===== src/rtl/uo_out_capture_tx.sv =====
// Captures each new stable value of the tile's uo_out bus into a small FIFO and
// serialises it on a UART-style tx pin. Define PARITY_EN to add an even-parity bit.
module uo_out_capture_tx #(
    parameter int CLK_DIV       = 16,
    parameter int FIFO_DEPTH    = 4,
    parameter int STABLE_CYCLES = 2
) (
    input  logic                          clk,
    input  logic                          rst,
    input  logic [7:0]                    uo_out,
    input  logic                          clear_ovf,
    output logic                          tx,
    output logic                          busy,
    output logic [$clog2(FIFO_DEPTH):0]   fifo_count,
    output logic                          overflow
);

    localparam int PTR_W = $clog2(FIFO_DEPTH);
    localparam int CNT_W = PTR_W + 1;
    localparam int DIV_W = (CLK_DIV > 1) ? $clog2(CLK_DIV) : 1;
    localparam int STB_W = $clog2(STABLE_CYCLES + 1);

    typedef enum logic [2:0] {
        IDLE,
        START,
        DATA,
        PARITY,
        STOP
    } state_t;

    logic [7:0]       s1_q, s2_q;
    logic [7:0]       cand_q, cand_d;
    logic [7:0]       last_q, last_d;
    logic [STB_W-1:0] stb_q, stb_d;
    logic [STB_W-1:0] run;
    logic             capture;

    logic [7:0]       mem_q [FIFO_DEPTH];
    logic [PTR_W-1:0] wr_ptr_q, rd_ptr_q;
    logic [CNT_W-1:0] count_q, count_d;
    logic             ovf_q, ovf_d;
    logic             full, empty, push, pop;
    logic [7:0]       head;

    state_t           state_q, state_d;
    logic [DIV_W-1:0] div_q, div_d;
    logic [2:0]       bit_q, bit_d;
    logic [7:0]       shift_q, shift_d;
    logic             tx_q, tx_d;
    logic             bit_end;
`ifdef PARITY_EN
    logic             par_q, par_d;
`endif

    // NOTE: clocked state uses non-blocking assignments so every flop samples
    // the pre-edge value of its neighbours regardless of statement order.
    always_ff @(posedge clk or posedge rst) begin
        if (rst) begin
            s1_q   <= '0;
            s2_q   <= '0;
            cand_q <= '0;
            last_q <= '0;
            stb_q  <= '0;
        end else begin
            s1_q   <= uo_out;
            s2_q   <= s1_q;
            cand_q <= cand_d;
            last_q <= last_d;
            stb_q  <= stb_d;
        end
    end

    // The stable count includes the cycle in which the candidate is loaded.
    // NOTE: every signal driven here gets a default first so no path infers a latch.
    always_comb begin
        cand_d  = cand_q;
        stb_d   = stb_q;
        last_d  = last_q;
        capture = 1'b0;
        run     = (s2_q == cand_q) ? stb_q + 1'b1 : STB_W'(1);
        if (s2_q != cand_q) begin
            cand_d = s2_q;
            stb_d  = STB_W'(1);
        end else if (cand_q != last_q) begin
            stb_d = run;
        end
        if ((s2_q != last_q) && (run == STB_W'(STABLE_CYCLES))) begin
            capture = 1'b1;
            last_d  = s2_q;
        end
    end

    assign full  = (count_q == CNT_W'(FIFO_DEPTH));
    assign empty = (count_q == '0);
    assign push  = capture && (!full || pop);
    assign head  = mem_q[rd_ptr_q];

    always_comb begin
        count_d = count_q;
        case ({push, pop})
            2'b10:   count_d = count_q + 1'b1;
            2'b01:   count_d = count_q - 1'b1;
            default: count_d = count_q;
        endcase
        ovf_d = ovf_q;
        if (clear_ovf)
            ovf_d = 1'b0;
        if (capture && full && !pop)
            ovf_d = 1'b1;
    end

    // NOTE: storage has no reset; the pointers and count define what is valid.
    always_ff @(posedge clk) begin
        if (push)
            mem_q[wr_ptr_q] <= s2_q;
    end

    always_ff @(posedge clk or posedge rst) begin
        if (rst) begin
            wr_ptr_q <= '0;
            rd_ptr_q <= '0;
            count_q  <= '0;
            ovf_q    <= 1'b0;
        end else begin
            if (push)
                wr_ptr_q <= wr_ptr_q + 1'b1;
            if (pop)
                rd_ptr_q <= rd_ptr_q + 1'b1;
            count_q <= count_d;
            ovf_q   <= ovf_d;
        end
    end

    always_comb begin
        state_d = state_q;
        div_d   = div_q;
        bit_d   = bit_q;
        shift_d = shift_q;
        pop     = 1'b0;
`ifdef PARITY_EN
        par_d   = par_q;
`endif
        bit_end = (div_q == DIV_W'(CLK_DIV - 1));
        if (state_q != IDLE)
            div_d = bit_end ? '0 : div_q + 1'b1;

        case (state_q)
            IDLE: begin
                if (!empty) begin
                    pop     = 1'b1;
                    shift_d = head;
                    state_d = START;
                    div_d   = '0;
                end
            end
            START: begin
                if (bit_end) begin
                    state_d = DATA;
                    bit_d   = '0;
                end
            end
            DATA: begin
                if (bit_end) begin
                    shift_d = {1'b0, shift_q[7:1]};
                    if (bit_q == 3'd7) begin
`ifdef PARITY_EN
                        state_d = PARITY;
`else
                        state_d = STOP;
`endif
                    end else begin
                        bit_d = bit_q + 1'b1;
                    end
                end
            end
`ifdef PARITY_EN
            PARITY: begin
                if (bit_end)
                    state_d = STOP;
            end
`endif
            STOP: begin
                // Back-to-back frames: reload straight into START with no idle gap.
                if (bit_end) begin
                    if (!empty) begin
                        pop     = 1'b1;
                        shift_d = head;
                        state_d = START;
                    end else begin
                        state_d = IDLE;
                    end
                end
            end
            default: state_d = IDLE;
        endcase

`ifdef PARITY_EN
        if (pop)
            par_d = ^head;
`endif

        case (state_d)
            START:   tx_d = 1'b0;
            DATA:    tx_d = shift_d[0];
`ifdef PARITY_EN
            PARITY:  tx_d = par_d;
`endif
            default: tx_d = 1'b1;
        endcase
    end

    always_ff @(posedge clk or posedge rst) begin
        if (rst) begin
            state_q <= IDLE;
            div_q   <= '0;
            bit_q   <= '0;
            shift_q <= '0;
            tx_q    <= 1'b1;
`ifdef PARITY_EN
            par_q   <= 1'b0;
`endif
        end else begin
            state_q <= state_d;
            div_q   <= div_d;
            bit_q   <= bit_d;
            shift_q <= shift_d;
            tx_q    <= tx_d;
`ifdef PARITY_EN
            par_q   <= par_d;
`endif
        end
    end

    assign tx         = tx_q;
    assign busy       = (state_q != IDLE);
    assign fifo_count = count_q;
    assign overflow   = ovf_q;

endmodule


===== config.mk =====
export PLATFORM = ihp-sg13g2
export DESIGN_NAME = uo_out_capture_tx
export DESIGN_NICKNAME = d
export VERILOG_FILES = /design/src/rtl/uo_out_capture_tx.sv
export SDC_FILE = /design/constraint.sdc
export NUM_CORES = 1
export LEC_CHECK = 0
export BUFFER_PORTS_ARGS = -buffer_cell sg13g2_buf_2
export CAP_MARGIN = 20
export CORE_ASPECT_RATIO = 1.75
export CORE_MARGIN = 20
export CORE_UTILIZATION = 45
export DETAILED_ROUTE_END_ITERATION = 10
export PLACE_DENSITY = 0.66
export SLEW_MARGIN = 20
export SYNTH_ARGS = -nofsm -noshare
export SYNTH_HDL_FRONTEND = slang
export SYNTH_SLANG_ARGS = --single-unit

===== constraint.sdc =====
create_clock -name clk -period 1.3 [get_ports clk]
set_clock_uncertainty 0.05 [all_clocks]
set_input_delay 0 -clock clk [delete_from_list [all_inputs] [get_ports clk]]
set_output_delay 0 -clock clk [all_outputs]
set_load 0.02 [all_outputs]

==> metrics, run 1 <==
result of the run complete, but fails checks; violations in the final reports max-fanout violations, negative setup slack; post-synthesis cell type count 32; share of cells above drive strength 1 15.8%; WP data required 1.41 ns; Critical Path Source Type flop; area used by multi-input combinational logic 2730 um^2; FMAX 0.736 GHz; Yosys warning count 1; Total Routed Length 11.8 mm; cell area after layout 9430 um^2; number of max-cap violations 0; Relative slew margins 89.0%; number of detailed-route iterations in the first pass 4; crit path setup slack, layout -0.0580 ns; post-detailed-placement half-perimeter wirelength 8.70 mm; width of the die 140 um; Worst Setup Slack post-DPL -0.0753 ns; core area 16800 um^2; worst hold endpoint s1_q[2]$_DFF_PP0_; number of buffers created by CTS 17; 1st-iter DRT viols 174; worst hold path depth 2; top fanout value on the critical path 2; CTS tree built; reg2reg start div_q[3]$_DFF_PP0_; total count of hold-check failures in the final report 0; data arrival time of the worst path 1.46 ns; vias in the first global route 2861; number of vias per cell 6.10; effective utilization at floorplan 46.4%; minimum period implied by the final worst setup slack 1.36 ns; final number of max-transition violations 0; row count 45; Placer Congestion 0.473; Residual DRC 0; largest net degree at the start of global routing 17; Clock Pin Slew Worst Setup and Hold Paths 0.03 ns; Antenna Nets Post-Route 0; startpoint of the lowest-slack hold path uo_out[2]; Clock Path Buffers 2; Yosys reg bits 93; # H-tree levels 4; well-tap cell count 0; wire length of the first global-routing pass 18.4 mm; sequential element share of the synthesized area 58.4%; I/O pin count 17; area of the die 29900 um^2; number of buffer cells added on primary ports 16; category of the critical setup timing path flop to flop; clock root buffer master sg13g2_buf_8; Max Used Layer Metal4; post-placement cell area 8280 um^2; routed wl Metal3 4.31 mm; overall via count from detail_route 2820; flip-flop and latch area 4570 um^2; final critical-path share of the clock period 104%; hold_ws 0.115 ns; class of the worst hold path primary input to flop; endpoint of the worst register-to-register path fifo_count[1]$_DFFE_PP0P_; number of antenna violations at the first check in global routing 0; synthesized instance count 344; Die Height 214 um; number of max-fanout violations in the final report 1; length of routed wiring on Metal2 7.04 mm; Worst Max-Slew Pin Slew 0.275 ns; reported leakage power 533 nW; diode count 0; Power Density 896 nW/um^2; Filler Cells Inserted 859; worst reg2reg setup slack -0.06 ns; RSZ-0062 raised after global routing true; Wirelength per Cell 25.5 um; synthesis-to-layout area growth 20.9%; Critical Path End Type flop; GRT Total Usage 5.66%; clk sink count 93; Metal4 wire length 414 um; final-report setup violation count 43; Final nets 472; worst reg-to-reg path cell count 8; latest clock arrival within the worst-skew pair 0.30 ns; total standard cell area after synthesis 7800 um^2; average size of a mapped cell 22.7 um^2; Peak supply drop 16.5 mV; global route overflow 0
## critical path: stages (launching register included)
cell,delay [ns]
sg13g2_dfrbpq_2,0.19
sg13g2_nand4_1,0.16
sg13g2_buf_1,0.10
sg13g2_buf_2,0.08
sg13g2_a221oi_1,0.14
sg13g2_buf_2,0.13
sg13g2_mux2_1,0.16
sg13g2_a221oi_1,0.09
sg13g2_nand4_1,0.12
## sequential cells by signal, summed over array words and instances, names as in the netlist, 4 cells and up
name	count
cand_q	8
shift_q	8
mem_q	32
s1_q	8
last_q	8
div_q	4
s2_q	8
## synthesized netlist by cell type, drive strengths merged
cell         count  area (um^2)
dfrbpq          93         4560
mux2            41          744
buf             32          421
xor2            20          290
inv             18         98.0
nand2           17          127
o21ai           17          154
nand3           12          109
xnor2           12          174
nand4           11          120
a22oi           10          108
nor2            10         72.6
mux4             8          305
a21oi            7         63.5
a21o             6         76.2
nor4             6          109
and2             5         45.4
a221oi           4         58.1
and3             2         25.4
and4             2         29.0
nand2b           2         18.1
nor2b            2         18.1
nor3             2         18.1
dlygate4sd2      1         14.5
or2              1         9.07
or3              1         12.7
or4              1         14.5
tiehi            1         7.26
## layer usage
| layer | vias up | GRT usage [%] |
|---|---|---|
| Metal5 | - | 0 |
| Metal4 | 0 | 0 |
| Metal3 | 60 | 7.22 |
| Metal2 | 1270 | 16.7 |
| Metal1 | 1490 | - |
## kinds of logic (layout without fill, tap and decap cells)
kind of cell / count (synthesis) / count (layout) / share of synthesized area (%)
AO/OA/AOI/OAI: 44 / 44 / 5.91
AND/OR/NAND/NOR: 74 / 74 / 9.33
buffers and inverters: 51 / 138 / 6.84
multiplexers: 49 / 49 / 13.4
flip-flops: 93 / 93 / 58.4
other: 1 / 32 / 0.0931
XOR/XNOR: 32 / 32 / 5.96
## layout by cell type (no fill, tap or decap), drive strengths merged
master       instances
nand3               12
nor2                10
or3                  1
buf                107
nand2               17
mux4                 8
or2                  1
a22oi               10
nand2b               2
o21ai               17
inv                 21
nor2b                2
mux2                41
nand4               11
xnor2               12
dlygate4sd3         10
and4                 2
a21oi                7
and3                 2
a21o                 6
or4                  1
nor4                 6
xor2                20
and2                 5
tiehi               32
nor3                 2
a221oi               4
dfrbpq              93
## per-stage QoR
| step | power (mW) | cells | util (%) | setup TNS [ns] |
|---|---|---|---|---|
| after CTS | 8.39 | 455 | 55.0 | -1.96 |
| after global placement | 5.63 | 422 | 49.2 | -1.59 |
| after global routing | 8.75 | 462 | 56.1 | -8.05 |
| after floorplan | 5.34 | 375 | - | -1.17 |
| after detailed placement | 5.66 | 422 | 49.2 | -2.48 |
| final | 8.45 | 462 | 56.1 | -1.08 |
## worst max-delay path by stage
stage,startpoint,endpoint,cells after the start
after floorplan,s2_q[7]$_DFF_PP0_,last_q[0]$_DFFE_PP0P_,9
after global placement,s2_q[2]$_DFF_PP0_,mem_q[0][5]$_DFFE_PP_,6
after detailed placement,s2_q[2]$_DFF_PP0_,last_q[7]$_DFFE_PP0P_,7
after CTS,s2_q[5]$_DFF_PP0_,mem_q[0][4]$_DFFE_PP_,6
after global routing,s2_q[6]$_DFF_PP0_,mem_q[0][4]$_DFFE_PP_,6
final,div_q[3]$_DFF_PP0_,fifo_count[1]$_DFFE_PP0P_,8
## final cells by class
type                       instances  area share (%)
tie                               32            2.46
multi-input combinational        199            28.9
clock buffer                      17            7.95
sequential                        93            48.4
inverter                          18            1.06
clock inverter                     3           0.173
timing repair buffer             100            11.0
## power by group
part           internal, mW  switching, mW
registers              4.28          0.133
logic                 0.750          0.616
clock network          1.85          0.831
total                  6.87           1.58
## timing repair
action                     CTS  global route
setup endpoints to repair   47            59
hold buffers                10             0
setup buffers                3             8
hold endpoints to repair    13             0
pin swaps                    8            13
gates resized for setup      9            19
No activity file was read; power rests on OpenSTA's default activity.
==> run 2: changes to the inputs <==
- CELL_PAD_IN_SITES_DETAIL_PLACEMENT: default -> 0
- CELL_PAD_IN_SITES_GLOBAL_PLACEMENT: default -> 1
- PLACE_DENSITY: 0.66 -> default
- PLACE_DENSITY_LB_ADDON: default -> 0.1
==> metrics, run 2 (synthesis gave the netlist of run 1 again) <==
result of the run complete, but fails checks; violations in the final reports max-fanout violations, negative setup slack; WP data required 1.43 ns; most frequent standard cell in the layout excluding fill and tap cells sg13g2_dfrbpq_1; Total Routed Length 12.3 mm; internal power contribution 6.86 mW; most frequent CP cell sg13g2_buf_4; number of vias per cell 5.90; number of detailed-route iterations in the first pass 4; Relative slew margins 89.8%; post-detailed-placement half-perimeter wirelength 9.20 mm; Placer Congestion 0.487; number of max-cap violations 0; Peak supply drop 7.87 mV; final number of max-transition violations 0; Worst Max-Slew Pin Slew 0.257 ns; RSZ-0062 raised after global routing true; synthesis-to-layout area growth 22.2%; top fanout value on the critical path 6; total count of hold-check failures in the final report 0; startpoint of the lowest-slack hold path uo_out[1]; clock root buffer master sg13g2_buf_8; clk sink count 93; Critical Path Source Type flop; number of buffers created by CTS 17; number of antenna violations at the first check in global routing 0; final-report setup violation count 42; class of the worst hold path primary input to flop; post-placement cell area 8400 um^2; global route overflow 0; cell with the biggest individual delay on the critical path sg13g2_and4_2; overall via count from detail_route 2795; I/O pin count 17; category of the critical setup timing path flop to flop; row count 45; area of the die 29900 um^2; sequential share of power 52.3%; crit path setup slack, layout -0.0574 ns; hold_ws 0.117 ns; net load switching power 1.58 mW; Clock Pin Slew Worst Setup and Hold Paths 0.03 ns; latest clock arrival within the worst-skew pair 0.30 ns; worst reg-to-reg path cell count 7; CTS tree built; endpoint of the worst register-to-register path last_q[0]$_DFFE_PP0P_; most used cells in the layout excluding fill and tap cells sg13g2_dfrbpq_1 (83), sg13g2_buf_1 (59), sg13g2_mux2_1 (41), sg13g2_tiehi (32), sg13g2_buf_2 (27); number of buffer cells added on primary ports 16; largest register by flop count mem_q; core area 16800 um^2; well-tap cell count 0; Residual DRC 0; Power Density 886 nW/um^2; combinational share of power 15.8%; minimum period implied by the final worst setup slack 1.36 ns; reg2reg start s2_q[6]$_DFF_PP0_; Final nets 484; worst hold endpoint s1_q[1]$_DFF_PP0_; effective utilization at floorplan 46.4%; final critical-path share of the clock period 104%; 1st-iter DRT viols 153; Die Height 214 um; share of cells above drive strength 1 17.1%; GRT Total Usage 6.05%; max FFs per register 32; wire length of the first global-routing pass 19.6 mm; number of max-fanout violations in the final report 1; cell area after layout 9530 um^2; highest cell delay on the worst timing path 0.28 ns; Filler Cells Inserted 855; width of the die 140 um; part of the power in the clock network 31.9%; Critical Path End Type flop; Wirelength per Cell 25.9 um; Worst Setup Slack post-DPL -0.107 ns; Switching Fraction 18.7%; reported leakage power 527 nW; diode count 0; worst hold path depth 2; FMAX 0.737 GHz; data arrival time of the worst path 1.48 ns; worst reg2reg setup slack -0.06 ns; sum of internal, switching and leakage power 8.44 mW; cell chain of the critical path xor2_1 -> nor4_2 -> and4_2 -> buf_4 -> nand2_2 -> buf_4 -> mux2_1; largest net degree at the start of global routing 17; Clock Path Buffers 2; # H-tree levels 4; Antenna Nets Post-Route 0; vias in the first global route 2930
run 2: worst max-delay path, delay by kind of cell (launching register included):
family	cells	cell delay (ns)
buffers and inverters	2	0.24
and+or+nand+nor	3	0.51
DFF	1	0.19
xor gates and xnor gates	1	0.11
muxes	1	0.14
run 2: repair_timing:
action,in CTS,in global routing
setup buffers,4,10
hold endpoints to repair,14,0
pin swaps,12,12
hold buffers,10,0
cloned,0,0
resized for setup,13,10
setup endpoints to repair,47,54
run 2: layout make-up:
cell class | instances | area, um^2 | area share (%)
multi-input combinational | 199 | 2720 | 28.6
sequential | 93 | 4570 | 48.0
clock buffer | 17 | 749 | 7.86
timing repair buffer | 112 | 1140 | 11.9
clock inverter | 3 | 16.3 | 0.171
tie | 32 | 232 | 2.44
inverter | 18 | 99.8 | 1.05
run 2: stage by stage:
step	std cells	util, %	setup TNS (ns)
2_1_floorplan	375	-	-1.17
3_3_place_gp	430	50.0	-2.65
3_5_place_dp	430	50.0	-3.16
4_1_cts	464	56.0	-2.05
5_1_grt	474	56.7	-5.31
6_report	474	56.7	-1.44
run 2: worst max-delay path by stage:
stage	start	slack, ns	depth (start not counted)	to
final	s2_q[6]$_DFF_PP0_	-0.06	7	last_q[0]$_DFFE_PP0P_
after detailed placement	s2_q[7]$_DFF_PP0_	-0.11	7	last_q[0]$_DFFE_PP0P_
after CTS	s2_q[4]$_DFF_PP0_	-0.07	8	mem_q[1][7]$_DFFE_PP_
after global routing	s2_q[6]$_DFF_PP0_	-0.16	6	mem_q[1][7]$_DFFE_PP_
after floorplan	s2_q[7]$_DFF_PP0_	-0.03	9	last_q[0]$_DFFE_PP0P_
after global placement	s2_q[7]$_DFF_PP0_	-0.1	7	last_q[3]$_DFFE_PP0P_
run 2: power groups by stage:
stage / combinational, mW / sequential, mW / clock, mW
after CTS: 1.31 / 4.42 / 2.75
after global placement: 1.26 / 4.44 / 0
after detailed placement: 1.27 / 4.45 / 0
after global routing: 1.46 / 4.45 / 2.85
after floorplan: 0.908 / 4.43 / 0
final: 1.33 / 4.42 / 2.69
run 2: layer usage:
metal	part of all wire [%]	up-vias	global-route usage, %	wire (um)
Metal3	35	50	7.41	4310
Metal2	62	1233	18.1	7680
Metal1	-	1512	-	-
Metal4	2.5	0	0.158	306
Metal5	0	-	0	0
==> run 3: changes to the inputs <==
- clock period: 1.3 -> 1.45 ns (I/O delays scaled with it)
==> metrics, run 3 (synthesis gave the netlist of run 1 again) <==
result of the run complete, but fails checks; violations in the final reports max-fanout violations; number of buffer cells added on primary ports 16; final critical-path share of the clock period 94.0%; largest register by flop count mem_q; Power Density 810 nW/um^2; number of max-fanout violations in the final report 1; Total Routed Length 11.8 mm; global route overflow 0; latest clock arrival within the worst-skew pair 0.30 ns; 1st-iter DRT viols 141; Critical Path End Type flop; number of detailed-route iterations in the first pass 4; Clock Path Buffers 2; GRT Total Usage 5.92%; I/O pin count 17; category of the critical setup timing path flop to flop; final-report setup violation count 0; FMAX 0.733 GHz; Metal4 wire length 149 um; top fanout value on the critical path 7; minimum period implied by the final worst setup slack 1.36 ns; number of buffers created by CTS 17; clk sink count 93; max FFs per register 32; # H-tree levels 4; setup total negative slack 0 ns; vias in the first global route 2834; Final nets 457; well-tap cell count 0; class of the worst hold path primary input to async pin; hold_ws 0.0874 ns; effective utilization at floorplan 46.4%; length of routed wiring on Metal2 7.18 mm; wire length of the first global-routing pass 19.2 mm; reported leakage power 535 nW; core area 16800 um^2; Antenna Nets Post-Route 0; Die Height 214 um; most frequent standard cell in the layout excluding fill and tap cells sg13g2_dfrbpq_1; area of the die 29900 um^2; Residual DRC 0; post-detailed-placement half-perimeter wirelength 8.93 mm; Worst Setup Slack post-DPL -0.0330 ns; most used cells in the layout excluding fill and tap cells sg13g2_dfrbpq_1 (87), sg13g2_mux2_1 (41), sg13g2_buf_1 (41), sg13g2_tiehi (32), sg13g2_buf_2 (27); row count 45; Critical Path Source Type flop; reg2reg start s2_q[6]$_DFF_PP0_; endpoint of the worst register-to-register path fifo_count[0]$_DFFE_PP0P_; overall via count from detail_route 2701; number of antenna violations at the first check in global routing 0; final number of max-transition violations 0; Placer Congestion 0.483; Worst Max-Slew Pin Slew 0.333 ns; Wirelength per Cell 26.4 um; width of the die 140 um; largest net degree at the start of global routing 17; Max Used Layer Metal4; CTS tree built; number of max-cap violations 0; synthesis-to-layout area growth 18.4%; clock root buffer master sg13g2_buf_8; Clock Pin Slew Worst Setup and Hold Paths 0.03 ns; RSZ-0062 raised after global routing true; routed wl Metal3 4.49 mm; worst reg-to-reg path cell count 7; Relative slew margins 86.7%; total count of hold-check failures in the final report 0; number of vias per cell 6.04; diode count 0; crit path setup slack, layout 0.0863 ns; data arrival time of the worst path 1.48 ns; worst reg2reg setup slack 0.09 ns; Peak supply drop 7.34 mV; WP data required 1.57 ns; share of cells above drive strength 1 14.3%
[run 3: cell count changes in the layout (fill, tap and decap cells not counted), moves of 3 or more]
| cell | before | now |
|---|---|---|
| sg13g2_buf_1 | 59 | 41 |
| sg13g2_buf_4 | 11 | 1 |
| sg13g2_dfrbpq_1 | 83 | 87 |
| sg13g2_dfrbpq_2 | 10 | 6 |
| sg13g2_buf_8 | 5 | 8 |
[run 3: worst max path at each step]
stage	end	cells past startpoint	slack (ns)	startpoint
6_report	fifo_count[0]$_DFFE_PP0P_	7	0.09	s2_q[6]$_DFF_PP0_
5_1_grt	mem_q[2][2]$_DFFE_PP_	7	-0.03	div_q[1]$_DFF_PP0_
4_1_cts	fifo_count[0]$_DFFE_PP0P_	7	0.006	s2_q[4]$_DFF_PP0_
3_5_place_dp	fifo_count[0]$_DFFE_PP0P_	7	-0.03	s2_q[5]$_DFF_PP0_
3_3_place_gp	fifo_count[0]$_DFFE_PP0P_	7	0.01	s2_q[4]$_DFF_PP0_
2_1_floorplan	mem_q[3][0]$_DFFE_PP_	8	0.1	s2_q[5]$_DFF_PP0_
[run 3: power by group]
part / switching [mW] / total [mW] / internal [mW]
registers: 0.147 / 3.98 / 3.84
logic: 0.504 / 1.09 / 0.590
clock network: 0.746 / 2.40 / 1.66
[run 3: per-layer routing]
layer   up-vias  global-route usage (%)
Metal3       29                    7.91
Metal5        -                       0
Metal2     1213                    16.9
Metal1     1459                       -
Metal4        0                  0.0473
[run 3: cell type report]
type	instances	area [um^2]
clock buffers	17	749
inverters	18	98.0
tie cells	32	232
multi-input cells	199	2700
flip-flops and latches	93	4570
repair buffers	85	869
clock inverters	3	16.3
fillers	892	7580
[run 3: timing repair]
action | CTS | global route
setup buffers | 0 | 7
endpoints found under the setup margin | 9 | 46
hold buffers | 9 | 0
gates resized for setup | 1 | 8
pin swaps | 0 | 12
hold endpoints to repair | 9 | 0
[run 3: metrics by stage]
step | std cells | total power, mW | cell area [um^2] | utilization [%]
after floorplan | 375 | 4.79 | 8020 | -
after global placement | 411 | 5.08 | 8250 | 49.0
after detailed placement | 411 | 5.08 | 8250 | 49.0
after CTS | 440 | 7.52 | 9160 | 54.5
after global routing | 447 | 7.74 | 9240 | 54.9
final | 447 | 7.48 | 9240 | 54.9
[run 3: worst max-delay path: stages, from the launching register on]
cell and delay, ns:
sg13g2_dfrbpq_1 0.20, sg13g2_xor2_1 0.12, sg13g2_nor4_2 0.16, sg13g2_and4_2 0.25, sg13g2_buf_2 0.14, sg13g2_buf_2 0.11
sg13g2_nand4_1 0.11, sg13g2_nand4_1 0.10
